## src/rtl/hl_inject_enc.sv

```systemverilog
// HL multicast NoC source encoder: latches a send request, builds the HL header and
// streams HEAD/BODY/TAIL flits under credit flow control. Optional: HL_ENC_SELF_FILTER_EN.
`ifndef ROW
`define ROW 4
`endif
`ifndef NODEW
`define NODEW 4
`endif
`ifndef MADDR
`define MADDR 31
`endif
`ifndef MSRC_BW
`define MSRC_BW 4
`endif

module hl_inject_enc #(
    parameter int MY_XPOS   = 0,
    parameter int MY_YPOS   = 0,
    parameter int XSIZE     = 8,
    parameter int DATAW     = 64,
    parameter int LENW      = 4,
    parameter int BUF_DEPTH = 4
) (
    input  logic               clk,
    input  logic               rst_,
    input  logic               req_valid,
    output logic               req_ready,
    input  logic               req_mult,
    input  logic [`NODEW:0]    req_uni_dst,
    input  logic [`MADDR:0]    req_mult_dst,
    input  logic [LENW-1:0]    req_len,
    input  logic               data_valid,
    output logic               data_ready,
    input  logic [DATAW-1:0]   data_in,
    output logic [DATAW+1:0]   flit_out,
    output logic               flit_valid,
    input  logic               credit_in,
    output logic               busy,
    output logic               drop,
    output logic [1:0]         state_dbg
);

    // Handshakes: a transfer happens on a rising edge where valid and ready are both high;
    // req_ready and data_ready depend only on registered state, never on the valids.

    localparam int UNIW     = `NODEW + 1;
    localparam int MULTW    = `MADDR + 1;
    localparam int SDW      = `MSRC_BW + 1;
    localparam int UNI_LSB  = 1;
    localparam int MULT_LSB = UNI_LSB + UNIW;
    localparam int SP_LSB   = MULT_LSB + MULTW;
    localparam int SD_LSB   = SP_LSB + 2;
    localparam int LEN_LSB  = SD_LSB + SDW;
    localparam int CW       = $clog2(BUF_DEPTH + 1);
    localparam int MY_POS   = MY_XPOS * `ROW + MY_YPOS;

    localparam logic [1:0]     SRC_POS = {(MY_XPOS >= XSIZE / 2), (MY_YPOS >= `ROW / 2)};
    localparam logic [SDW-1:0] SRC_DST = SDW'(MY_POS);

    localparam logic [1:0] T_HEAD     = 2'b00;
    localparam logic [1:0] T_BODY     = 2'b01;
    localparam logic [1:0] T_TAIL     = 2'b10;
    localparam logic [1:0] T_HEADTAIL = 2'b11;

    typedef enum logic [1:0] {
        S_IDLE = 2'd0,
        S_HEAD = 2'd1,
        S_BODY = 2'd2
    } state_t;

    state_t            state, state_nxt;
    logic [CW-1:0]     credits;
    logic [LENW-1:0]   cnt, cnt_nxt;
    logic              lat_mult;
    logic [UNIW-1:0]   lat_uni;
    logic [MULTW-1:0]  lat_mdst;
    logic [LENW-1:0]   lat_len;

    logic              acc_mult;
    logic [UNIW-1:0]   acc_uni;
    logic [MULTW-1:0]  acc_mdst;
    logic              acc_drop;
    logic              load;
    logic              drop_nxt;
    logic              issue;
    logic [DATAW+1:0]  issue_flit;
    logic [DATAW-1:0]  hdr;
    logic              has_credit;

    assign has_credit = (credits != '0);
    assign busy       = (state != S_IDLE);
    assign state_dbg  = state;

`ifdef HL_ENC_SELF_FILTER_EN
    localparam logic [MULTW-1:0] SELF_MASK = (MY_POS < MULTW) ? (MULTW'(1) << MY_POS) : '0;

    logic [MULTW-1:0] filt;
    logic             one_hot;
    logic [UNIW-1:0]  hot_idx;

    // Self bit is removed first; a lone remaining target travels cheaper as unicast.
    always_comb begin
        filt    = req_mult_dst & ~SELF_MASK;
        one_hot = (filt != '0) && ((filt & (filt - MULTW'(1))) == '0);
        hot_idx = '0;
        for (int i = 0; i < MULTW; i++) begin
            if (filt[i]) hot_idx = UNIW'(i);
        end
    end

    always_comb begin
        acc_mult = req_mult;
        acc_uni  = req_uni_dst;
        acc_mdst = '0;
        acc_drop = 1'b0;
        if (req_mult) begin
            if (filt == '0) begin
                acc_drop = 1'b1;
            end else if (one_hot) begin
                acc_mult = 1'b0;
                acc_uni  = hot_idx;
            end else begin
                acc_uni  = '0;
                acc_mdst = filt;
            end
        end
    end
`else
    always_comb begin
        acc_mult = req_mult;
        acc_uni  = req_uni_dst;
        acc_mdst = '0;
        acc_drop = 1'b0;
        if (req_mult) begin
            acc_uni  = '0;
            acc_mdst = req_mult_dst;
            acc_drop = (req_mult_dst == '0);
        end
    end
`endif

    always_comb begin
        hdr                       = '0;
        hdr[0]                    = lat_mult;
        hdr[UNI_LSB +: UNIW]      = lat_uni;
        hdr[MULT_LSB +: MULTW]    = lat_mdst;
        hdr[SP_LSB +: 2]          = lat_mult ? SRC_POS : 2'b00;
        hdr[SD_LSB +: SDW]        = SRC_DST;
        hdr[LEN_LSB +: LENW]      = lat_len;
    end

    always_comb begin
        state_nxt  = state;
        cnt_nxt    = cnt;
        req_ready  = 1'b0;
        data_ready = 1'b0;
        load       = 1'b0;
        drop_nxt   = 1'b0;
        issue      = 1'b0;
        issue_flit = '0;
        case (state)
            S_IDLE: begin
                req_ready = 1'b1;
                if (req_valid) begin
                    if (acc_drop) begin
                        drop_nxt = 1'b1;
                    end else begin
                        load      = 1'b1;
                        state_nxt = S_HEAD;
                    end
                end
            end
            S_HEAD: begin
                if (has_credit) begin
                    issue = 1'b1;
                    if (lat_len == '0) begin
                        issue_flit = {T_HEADTAIL, hdr};
                        state_nxt  = S_IDLE;
                    end else begin
                        issue_flit = {T_HEAD, hdr};
                        cnt_nxt    = lat_len;
                        state_nxt  = S_BODY;
                    end
                end
            end
            S_BODY: begin
                data_ready = has_credit;
                if (data_valid && has_credit) begin
                    issue   = 1'b1;
                    cnt_nxt = cnt - LENW'(1);
                    if (cnt == LENW'(1)) begin
                        issue_flit = {T_TAIL, data_in};
                        state_nxt  = S_IDLE;
                    end else begin
                        issue_flit = {T_BODY, data_in};
                    end
                end
            end
            default: state_nxt = S_IDLE;
        endcase
    end

    always_ff @(posedge clk or negedge rst_) begin
        if (!rst_) begin
            state      <= S_IDLE;
            cnt        <= '0;
            lat_mult   <= 1'b0;
            lat_uni    <= '0;
            lat_mdst   <= '0;
            lat_len    <= '0;
            flit_out   <= '0;
            flit_valid <= 1'b0;
            drop       <= 1'b0;
        end else begin
            state      <= state_nxt;
            cnt        <= cnt_nxt;
            flit_valid <= issue;
            drop       <= drop_nxt;
            if (issue) flit_out <= issue_flit;
            if (load) begin
                lat_mult <= acc_mult;
                lat_uni  <= acc_uni;
                lat_mdst <= acc_mdst;
                lat_len  <= req_len;
            end
        end
    end

    // A returned slot and a send in the same cycle cancel; returns at full are ignored.
    always_ff @(posedge clk or negedge rst_) begin
        if (!rst_) begin
            credits <= CW'(BUF_DEPTH);
        end else if (issue && !credit_in) begin
            credits <= credits - CW'(1);
        end else if (!issue && credit_in && credits != CW'(BUF_DEPTH)) begin
            credits <= credits + CW'(1);
        end
    end

endmodule

```

## config.mk

```make
export PLATFORM = asap7
export DESIGN_NAME = hl_inject_enc
export DESIGN_NICKNAME = d
export VERILOG_FILES = /design/src/rtl/hl_inject_enc.sv
export SDC_FILE = /design/constraint.sdc
export NUM_CORES = 1
export LEC_CHECK = 0
export ABC_CLOCK_PERIOD_IN_PS = 530
export BUFFER_PORTS_ARGS = -buffer_cell BUFx3_ASAP7_75t_R
export CAP_MARGIN = 20
export CORE_ASPECT_RATIO = 1.75
export CORE_UTILIZATION = 57
export CORNER = TC
export CTS_CLUSTER_SIZE = 10
export DETAILED_ROUTE_END_ITERATION = 7
export PLACE_DENSITY = 0.87
export SLEW_MARGIN = 15
export SYNTH_ARGS = -nofsm -noshare
export SYNTH_HDL_FRONTEND = slang
export SYNTH_SLANG_ARGS = --single-unit
```

## constraint.sdc

```tcl
# times in ps, capacitances in fF
create_clock -name clk -period 530 [get_ports clk]
set_input_delay 53 -clock clk [delete_from_list [all_inputs] [get_ports clk]]
set_output_delay 53 -clock clk [all_outputs]
set_load 1 [all_outputs]
```

==> results.md, run 1 <==
- Seq/Total Area, Yosys: 55.52%
- Boundary Pins: 184
- Cell area after layout: 111.4 µm²
- Clk Latency, worst-skew pair: 82 ps
- GR Util All Layers: 12.55%
- M4 routed WL: 256 µm
- XOR/XNOR Fraction of Synth Area: 0.3948%
- PortBufs: 183
- Routed M3 length: 1.117 mm
- Synth top area share: 55.52%
- Max Slew Vio Count: 0
- Vias: 6754
- Clk buf depth: 2
- CTS tree: done
- CTS buffer count: 17
- Ys Warns: 1
- Commonest non-fill, non-tap cell in the layout: BUFx3
- Status: completed
- Worst setup startpoint: state_dbg[0]
- Post-synthesis compound-gate area fraction: 21.64%
- Via density: 6.661
- Worst path required time: 602 ps
- Final worst path period share: 68.93%
- Iter 0 DRT Violations: 206
- DRT Pass-1 Iters: 4
- M2 WL: 575 µm
- Fin Setup TNS: 0 ps
- Area growth from synthesis to layout: 37.11%
- Least-Margin Pin Slew: 174.6 ps
- Most frequent cells in the layout: 188 x BUFx3, 124 x INVx1, 119 x DFFASRHQNx1, 119 x TIEHIx1, 99 x AO21x1
- Setup violations, final: 0
- Main combinational cell family by area after synthesis: compound AO/OA/AOI/OAI gates
- Detailed Route WL: 2.054 mm
- CTS clk-pin slew, worst paths: 14 ps
- Syn Area/Cell: 0.1436 µm²
- Synth Cell Area: 81.25 µm²
- Worst r2r src: state_dbg[0]
- Largest cells by area after synthesis: DFFASRHQNx1 56%, AO21x1 11%, AND3x1 7.3%
- Power Density: 12370 nW/µm²
- Leakage: 79.89 nW
- Ant diodes: 0
- Simple-gate portion of the synthesized area: 11.74%
- Die Width: 11.03 µm
- Crit path arrival time: 437 ps
- RSZ-0062 raised after global routing: no
- Routability congestion estimate: 0.5847
- Number of clock sinks: 119
- Slowest-stage cell, CP: DFFASRHQNx1
- Yosys reg bits: 119
- Core area: 140.4 µm²
- # rows: 58
- Clock Tree Root: BUFx4
- Starting Density: 57.88%
- Adder-cell share of the synthesized area: 0%
- First-pass GRT wire length: 3.181 mm
- Fin crit period: 365.3 ps
- Final hold vios: 0
- Die area: 196.2 µm²
- Kind of critical path: reg2reg
- Max stage delay on crit path: 92 ps
- Die Height: 17.79 µm
- Unique masters post-synth: 29
- Largest net degree at the start of global routing: 83
- Hold Crit Class: in2async
- Drc violations: 0
- Startpoint class of the critical path: flip-flop
- Cell taking the most area after synthesis: DFFASRHQNx1
- Worst VDD drop: 4833 µV
- Routed len/inst: 2.026 µm
- Mapped Cells: 566
- Grt total ovfl: 0
- Nets: 996
- HPWL Detailed: 1.499 mm
- Post-route ant nets: 0
- Setup Skew: 4.835 ps
- Share of cells above drive strength 1: 30.96%
- DP Area: 103.3 µm²
- Crit-path cells: INVx1 > OR4x1 > AND2x2 > OA211x2 > OA21x2
- Critical path fanouts, max: 47
- Max cap viols: 0
- Post-CTS Setup Repair Bufs: 0
- CP endpoint kind: flip-flop
- Number of global-route vias before repair: 6459
- Fmax: 2737 MHz
- H-Tree Depth: 4
- Max_slew headroom: 45.45%
## cells in the mapped netlist (all sizes together)
library cell	n
INV	124
DFFASRHQN	119
AO21	109
AND3	68
AO32	44
BUF	40
OR3	8
NAND2	7
OR4	7
OA21	5
OAI22	5
AND2	4
AND4	4
OR5	4
AOI21	3
OAI21	3
NOR2	2
OA211	2
XNOR2	2
AO221	1
AO222	1
AO22	1
AOI22	1
NAND3	1
TIEHI	1
## metal layers
metal | global-route usage (%) | vias to the layer above
M2 | 23.35 | 3583
M6 | 0 | 0
M5 | 4.633 | 2
M4 | 4.025 | 108
M3 | 29.00 | 610
M7 | 0 | -
M1 | - | 2451
## per-stage QoR
stage	instances	power [mW]	setup slack, ps	utilization (%)	hold WS [ps]
after floorplan	684	0.9044	235.2	-	26.33
after global placement	950	1.059	148.5	73.59	58.34
after detailed placement	950	1.075	138.3	73.59	59.54
after CTS	1010	1.375	166.9	78.80	2.048
after global routing	1014	1.418	158.3	79.36	0.4168
final	1014	1.378	164.7	79.36	2.722
## cell type report
cell class | instances | area, µm²
clock inverter | 4 | 0.3208
multi-input combinational | 282 | 27.44
clock buffer | 28 | 4.957
tap | 116 | 3.383
fill | 662 | 28.97
tie | 119 | 5.205
sequential | 119 | 45.11
inverter | 124 | 5.424
timing repair buffer | 222 | 19.57
## state kept, by name, indices dropped and copies added, names as in the netlist
| register | flops |
|---|---|
| cnt | 4 |
| credits | 3 |
| drop | 1 |
| flit_out | 66 |
| flit_valid | 1 |
| lat_len | 4 |
| lat_mdst | 32 |
| lat_mult | 1 |
| lat_uni | 5 |
| state_dbg | 2 |
## critical path, delay by kind of cell (launching register included)
kind | cells | cell delay, ps
AO/OA/AOI/OAI | 2 | 103
AND/OR/NAND/NOR | 2 | 123
flip-flops | 1 | 92
buffers and inverters | 1 | 36
## report_power, final
part | internal [mW] | total, mW | switching [mW]
Clock | 0.191 | 0.297 | 0.107
Combinational | 0.301 | 0.600 | 0.299
Sequential | 0.426 | 0.482 | 0.0551
## timing repair
item	in CTS	in global routing
hold buffers	28	2
endpoints found under the hold margin	27	11
gates resized for setup	0	0
## final timing paths
check / depth (start not counted) / endpoint / slack (ps)
max in group asynchronous: 4 / flit_out[20] / 453
min: 3 / cnt[0] / 3
min in group clk: 3 / lat_uni[4] / 3
max reg2reg: 5 / credits[0] / 165
max: 5 / credits[0] / 165
min reg2reg: 1 / lat_mult / 59
## cell families (layout without fill, tap and decap cells)
logic type / count (synthesis) / in the layout
buf+inv: 164 / 378
other cells: 1 / 119
compound gates: 175 / 175
xor+xnor: 2 / 2
flops: 119 / 119
simple gates: 105 / 105
Power figures use the tool's default switching activity.
==> run 2: changes to the inputs <==
Settings changed: ABC_AREA set to 1, ABC_CLOCK_PERIOD_IN_PS 530 to 381, CORE_UTILIZATION 57 to 54, PLACE_DENSITY 0.87 to 0.82.
Clock period 530 ps to 381 ps, I/O delays scaled along.
==> run 2 against run 1 <==
  * Sequential power up 41%
  * Critical path depth up 2
  * Global-route usage up 0.12 points
  * Synthesized cell count up 7.1%
  * Register-to-register slack worse by 150 ps
  * Via count up 12%
  * Fmax down 1.5%
  * Clock power up 39%
  * First-iteration DRC count up 28%
  * Final cell count up 25%
  * Critical endpoint is now flit_out[38]
  * Worst hold slack better by 1.9 ps
==> results.md, run 2 <==
- Status: completed
- Max cap viols: 0
- DP Area: 110.3 µm²
- Clk Latency, worst-skew pair: 82 ps
- Top reg by flops: flit_out
- GR Util All Layers: 12.68%
- Max FFs per register: 66
- Yosys reg bits: 119
- Die Width: 11.60 µm
- Ys Warns: 1
- Area growth from synthesis to layout: 51.80%
- Most numerous cell in the Yosys netlist: INVx1
- Boundary Pins: 184
- H-Tree Depth: 4
- Core area: 157.4 µm²
- Via density: 5.994
- DRT Pass-1 Iters: 4
- Least-Margin Pin Slew: 194.7 ps
- Hold Crit Class: in2reg
- Kind of critical path: reg2reg
- Post-route ant nets: 0
- Setup Skew: 4.580 ps
- Unique masters post-synth: 28
- Vias: 7594
- Ant diodes: 0
- Critical path fanouts, max: 44
- Clock Tree Root: BUFx4
- Fmax: 2696 MHz
- Number of clock sinks: 119
- Number of global-route vias before repair: 7472
- HPWL Detailed: 1.479 mm
- Crit-path most repeated cell: OAI21x1
- WP buf/inv: 3
- Max Slew Vio Count: 0
- First-pass GRT wire length: 3.520 mm
- Final worst path period share: 97.35%
- CTS buffer count: 17
- Fin Setup TNS: 0 ps
- Crit path arrival time: 446 ps
- Main synth FF type: DFFASRHQNx1
- Largest registers: flit_out (66), lat_mdst (32), lat_uni (5)
- Largest net degree at the start of global routing: 64
- Detailed Route WL: 2.255 mm
- Synth Cell Area: 87.15 µm²
- Nets: 1245
- Startpoint class of the critical path: flip-flop
- Worst VDD drop: 6898 µV
- Power, Total: 1.992 mW
- Fin crit period: 370.9 ps
- Max_slew headroom: 39.16%
- Die area: 218.2 µm²
- Seq/Total Area, Yosys: 51.77%
- Drc violations: 0
- Final hold vios: 0
- CTS tree: done
- Iter 0 DRT Violations: 263
- Post-synth top cells: 131 x INVx1, 119 x DFFASRHQNx1, 91 x NAND2x1
- Most frequent cells in the layout: 232 x BUFx2, 188 x BUFx3, 131 x INVx1, 119 x DFFASRHQNx1, 119 x TIEHIx1
- R2r setup slk: 10 ps
- Starting Density: 55.36%
- Cell taking the most area after synthesis: DFFASRHQNx1
- Synth top area share: 51.77%
- Post-CTS Setup Repair Bufs: 0
- Die Height: 18.80 µm
- Power Density: 15060 nW/µm²
- Largest cells by area after synthesis: DFFASRHQNx1 52%, NAND2x1 9.1%, NOR2x1 7.4%
- CTS clk-pin slew, worst paths: 13 ps
- Routed len/inst: 1.780 µm
- CP endpoint kind: flip-flop
- Clk buf depth: 2
- Hold Buf Count CTS: 209
- Crit path max-delay family: compound AO/OA/AOI/OAI gates
- Grt total ovfl: 0
- Leakage: 92.52 nW
- PortBufs: 183
- Routability congestion estimate: 0.5657
- # rows: 61
- Cell area after layout: 132.3 µm²
- Synth async-reset ratio: 100.0%
- Worst path required time: 456 ps
- Slowest-stage cell, CP: DFFASRHQNx1
- Commonest non-fill, non-tap cell in the layout: BUFx2
- Max stage delay on crit path: 76 ps
- Share of cells above drive strength 1: 41.40%
- Syn Area/Cell: 0.1438 µm²
- # resized after CTS: 0
- Setup violations, final: 0
- Mapped Cells: 606
- Crit-path cells: NAND2x2 > OAI21x1 > OAI21x1 > INVx2 > BUFx6f > AO32x1 > BUFx2
[run 2: cell count changes after synthesis, sizes merged, moves of 6 or more]
cell	previous run	this run
AO32	44	22
AO21	109	10
BUF	40	32
AND3	68	1
INV	124	135
NAND2	7	93
NOR2	2	75
AO221	1	44
OR4	7	1
OAI21	3	48
[run 2: worst paths after layout]
path / startpoint / endpoint / cells after the start
min reg2reg: flit_out[40] / flit_out[40] / 2
min: req_mult_dst[6] / drop / 4
min in group asynchronous: rst_ / flit_out[1] / 4
max: credits[0] / flit_out[38] / 7
max in group asynchronous: rst_ / lat_uni[0] / 5
max reg2reg: credits[0] / flit_out[38] / 7
[run 2: final cells by class]
class / instances / area, µm²
Fill cell: 611 / 25.14
Clock inverter: 5 / 0.3937
Tap cell: 122 / 3.558
Tie cell: 119 / 5.205
Sequential cell: 119 / 45.11
Inverter: 135 / 5.992
Clock buffer: 25 / 4.782
Multi-Input combinational cell: 319 / 33.37
Timing Repair Buffer: 423 / 33.87
[run 2: worst min-delay path: stages]
cell	delay (ps)
BUFx2	14
BUFx3	16
NOR2x1	13
AND4x1	18
[run 2: routing by layer]
layer  global-route usage, %  wire, µm  vias up
M1                         -         -     2868
M2                     23.51       642     4022
M3                     30.10      1263      580
M4                     3.052       227      124
M5                     4.854       122        0
M6                         0         0        0
M7                         0         0        -
[run 2: report_power, final]
group	total [mW]	internal (mW)	switching, mW
clock	0.412	0.261	0.151
sequential	0.681	0.587	0.0938
combinational	0.899	0.419	0.481
total	1.99	1.27	0.726
[run 2: cells by family (layout without fill, tap and decap cells)]
| family | after synthesis | after routing | share of synthesized area (%) |
|---|---|---|---|
| compound gates | 126 | 126 | 18.00 |
| xor+xnor | 4 | 4 | 0.7362 |
| buf+inv | 167 | 588 | 9.888 |
| flops | 119 | 119 | 51.77 |
| other cells | 1 | 119 | 0.05019 |
| simple gates | 189 | 189 | 19.56 |
[run 2: metrics by stage]
stage	setup WS, ps	hold WS (ps)	instances	utilization, %
finish	10.09	4.584	1267	84.03
global route	-4.946	0.6847	1267	84.03
CTS	19.43	-19.28	1245	83.01
detailed placement	52.32	60.10	1006	70.05
global placement	62.69	60.03	1006	70.05
floorplan	100.7	11.43	724	-
==> run 3: changes to the inputs <==
Settings changed: SETUP_SLACK_MARGIN set to 40.0.
==> run 3 against run 2 <==
  * Final area shrank 0.32%
  * Non-clock buffer count shrank 8
  * Clock power is essentially flat
  * Fmax grew 6.8%
  * Sequential power is essentially flat
  * Power shrank 0.40%
  * Clock-buffer cell count is the same
  * Worst hold slack lost 0.82 ps
  * Critical endpoint is now flit_out[41]
  * Largest cell class unchanged
  * Largest power group unchanged
  * Highest routed layer unchanged
==> results.md, run 3 (same netlist as run 2, synthesis figures left out) <==
- Status: completed
- Leakage: 91.94 nW
- Max cap viols: 0
- CTS buffer count: 17
- Final hold vios: 0
- DP Area: 110.3 µm²
- R2r setup slk: 34 ps
- Final Non-Filler Cells: 1260
- First-pass GRT wire length: 3.563 mm
- Core area: 157.4 µm²
- Largest registers: flit_out (66), lat_mdst (32), lat_uni (5)
- Post-route ant nets: 0
- Cell count of the worst hold path: 4
- Top reg by flops: flit_out
- H-Tree Depth: 4
- Final worst path period share: 91.17%
- Largest net degree at the start of global routing: 64
- Setup violations, final: 0
- Max_slew headroom: 41.29%
- HPWL Detailed: 1.479 mm
- Routability congestion estimate: 0.5657
- Worst VDD drop: 6547 µV
- Hold Crit Class: in2reg
- Kind of critical path: reg2reg
- Power, Total: 1.984 mW
- Post-layout util: 83.76%
- Drc violations: 0
- CTS tree: done
- Final WS setup: 33.62 ps
- Share of cells above drive strength 1: 41.04%
- Crit path arrival time: 421 ps
- Die Width: 11.60 µm
- Cell area after layout: 131.9 µm²
- Setup Skew: 4.592 ps
- Die Height: 18.80 µm
- Fin crit period: 347.4 ps
- Via density: 6.035
- Worst Reg-to-Reg Cells: 6
- Routed len/inst: 1.809 µm
- Number of clock sinks: 119
- Max FFs per register: 66
- RSZ-0062 raised after global routing: no
- Worst path required time: 455 ps
- Vias: 7604
- Clock Tree Root: BUFx4
- Max Slew Vio Count: 0
- Post-CTS Setup Repair Bufs: 0
- Starting Density: 55.36%
- Worst setup startpoint: credits[0]
- Most frequent cells in the layout: 224 x BUFx2, 188 x BUFx3, 131 x INVx1, 119 x DFFASRHQNx1, 119 x TIEHIx1
- DP Worst Slack: 52.32 ps
- Detailed Route WL: 2.279 mm
- Boundary Pins: 184
- Placed insts: 1006
- Commonest non-fill, non-tap cell in the layout: BUFx2
- Area growth from synthesis to layout: 51.31%
- Die area: 218.2 µm²
- Grt total ovfl: 0
- Fin Setup TNS: 0 ps
- Startpoint class of the critical path: flip-flop
- PortBufs: 183
- Critical path fanouts, max: 44
- Ant diodes: 0
- Worst hold endpoint: drop
- Number of global-route vias before repair: 7506
- CTS clk-pin slew, worst paths: 13 ps
- Worst hold margin: 3.764 ps
- Power Density: 15040 nW/µm²
- Least-Margin Pin Slew: 187.9 ps
- # rows: 61
- Iter 0 DRT Violations: 209
- Reg-to-Reg End: flit_out[41]
- GR Util All Layers: 12.80%
- CP endpoint kind: flip-flop
- Clk Latency, worst-skew pair: 83 ps
- Hold path startpoint: req_mult_dst[6]
- Clk buf depth: 2
- Fmax: 2879 MHz
- Worst r2r src: credits[0]
- DRT Pass-1 Iters: 4
- Nets: 1238
==> run 3: where the power goes <==
part	total, mW	leakage (nW)	switching [mW]	internal (mW)
clock	0.412	7.48	0.152	0.261
combinational	0.890	65.3	0.482	0.409
sequential	0.681	19.2	0.0941	0.587
==> run 3: final cells by class <==
type / instances / area (µm²)
flip-flops and latches: 119 / 45.11
multi-input cells: 320 / 33.52
repair buffers: 415 / 33.29
fillers: 613 / 25.56
inverters: 135 / 6.007
tie cells: 119 / 5.205
clock buffers: 25 / 4.782
well taps: 122 / 3.558
clock inverters: 5 / 0.3937
==> run 3: worst max path at each step <==
stage,endpoint,slack [ps]
finish,flit_out[41],34
global route,flit_out[41],24
CTS,data_ready,47
detailed placement,flit_out[49],52
global placement,flit_out[49],63
floorplan,flit_out[64],101
==> run 3: layer usage <==
layer / wire length (µm) / vias to the layer above / part of all wire [%] / track usage, %
M4: 227 / 126 / 10 / 2.979
M6: 0 / 0 / 0 / 0
M1: - / 2855 / - / -
M3: 1287 / 582 / 56 / 30.08
M2: 640 / 4041 / 28 / 24.14
M5: 123 / 0 / 5.4 / 4.967
M7: 0 / - / 0 / 0
==> run 3: critical path: stages, from the launching register on <==
cell         delay, ps
DFFASRHQNx1         76
NAND2x2             33
OAI21x1             23
OAI21x1             47
INVx3               42
BUFx6f              39
AO32x1              53
==> run 3: repair_timing <==
| item | CTS | global route |
|---|---|---|
| gates cloned | 0 | 1 |
| hold buffers | 209 | 14 |
| endpoints found under the setup margin | 1 | 45 |
| pin swaps | 0 | 1 |
| hold endpoints to repair | 155 | 26 |
| gates resized for setup | 1 | 1 |
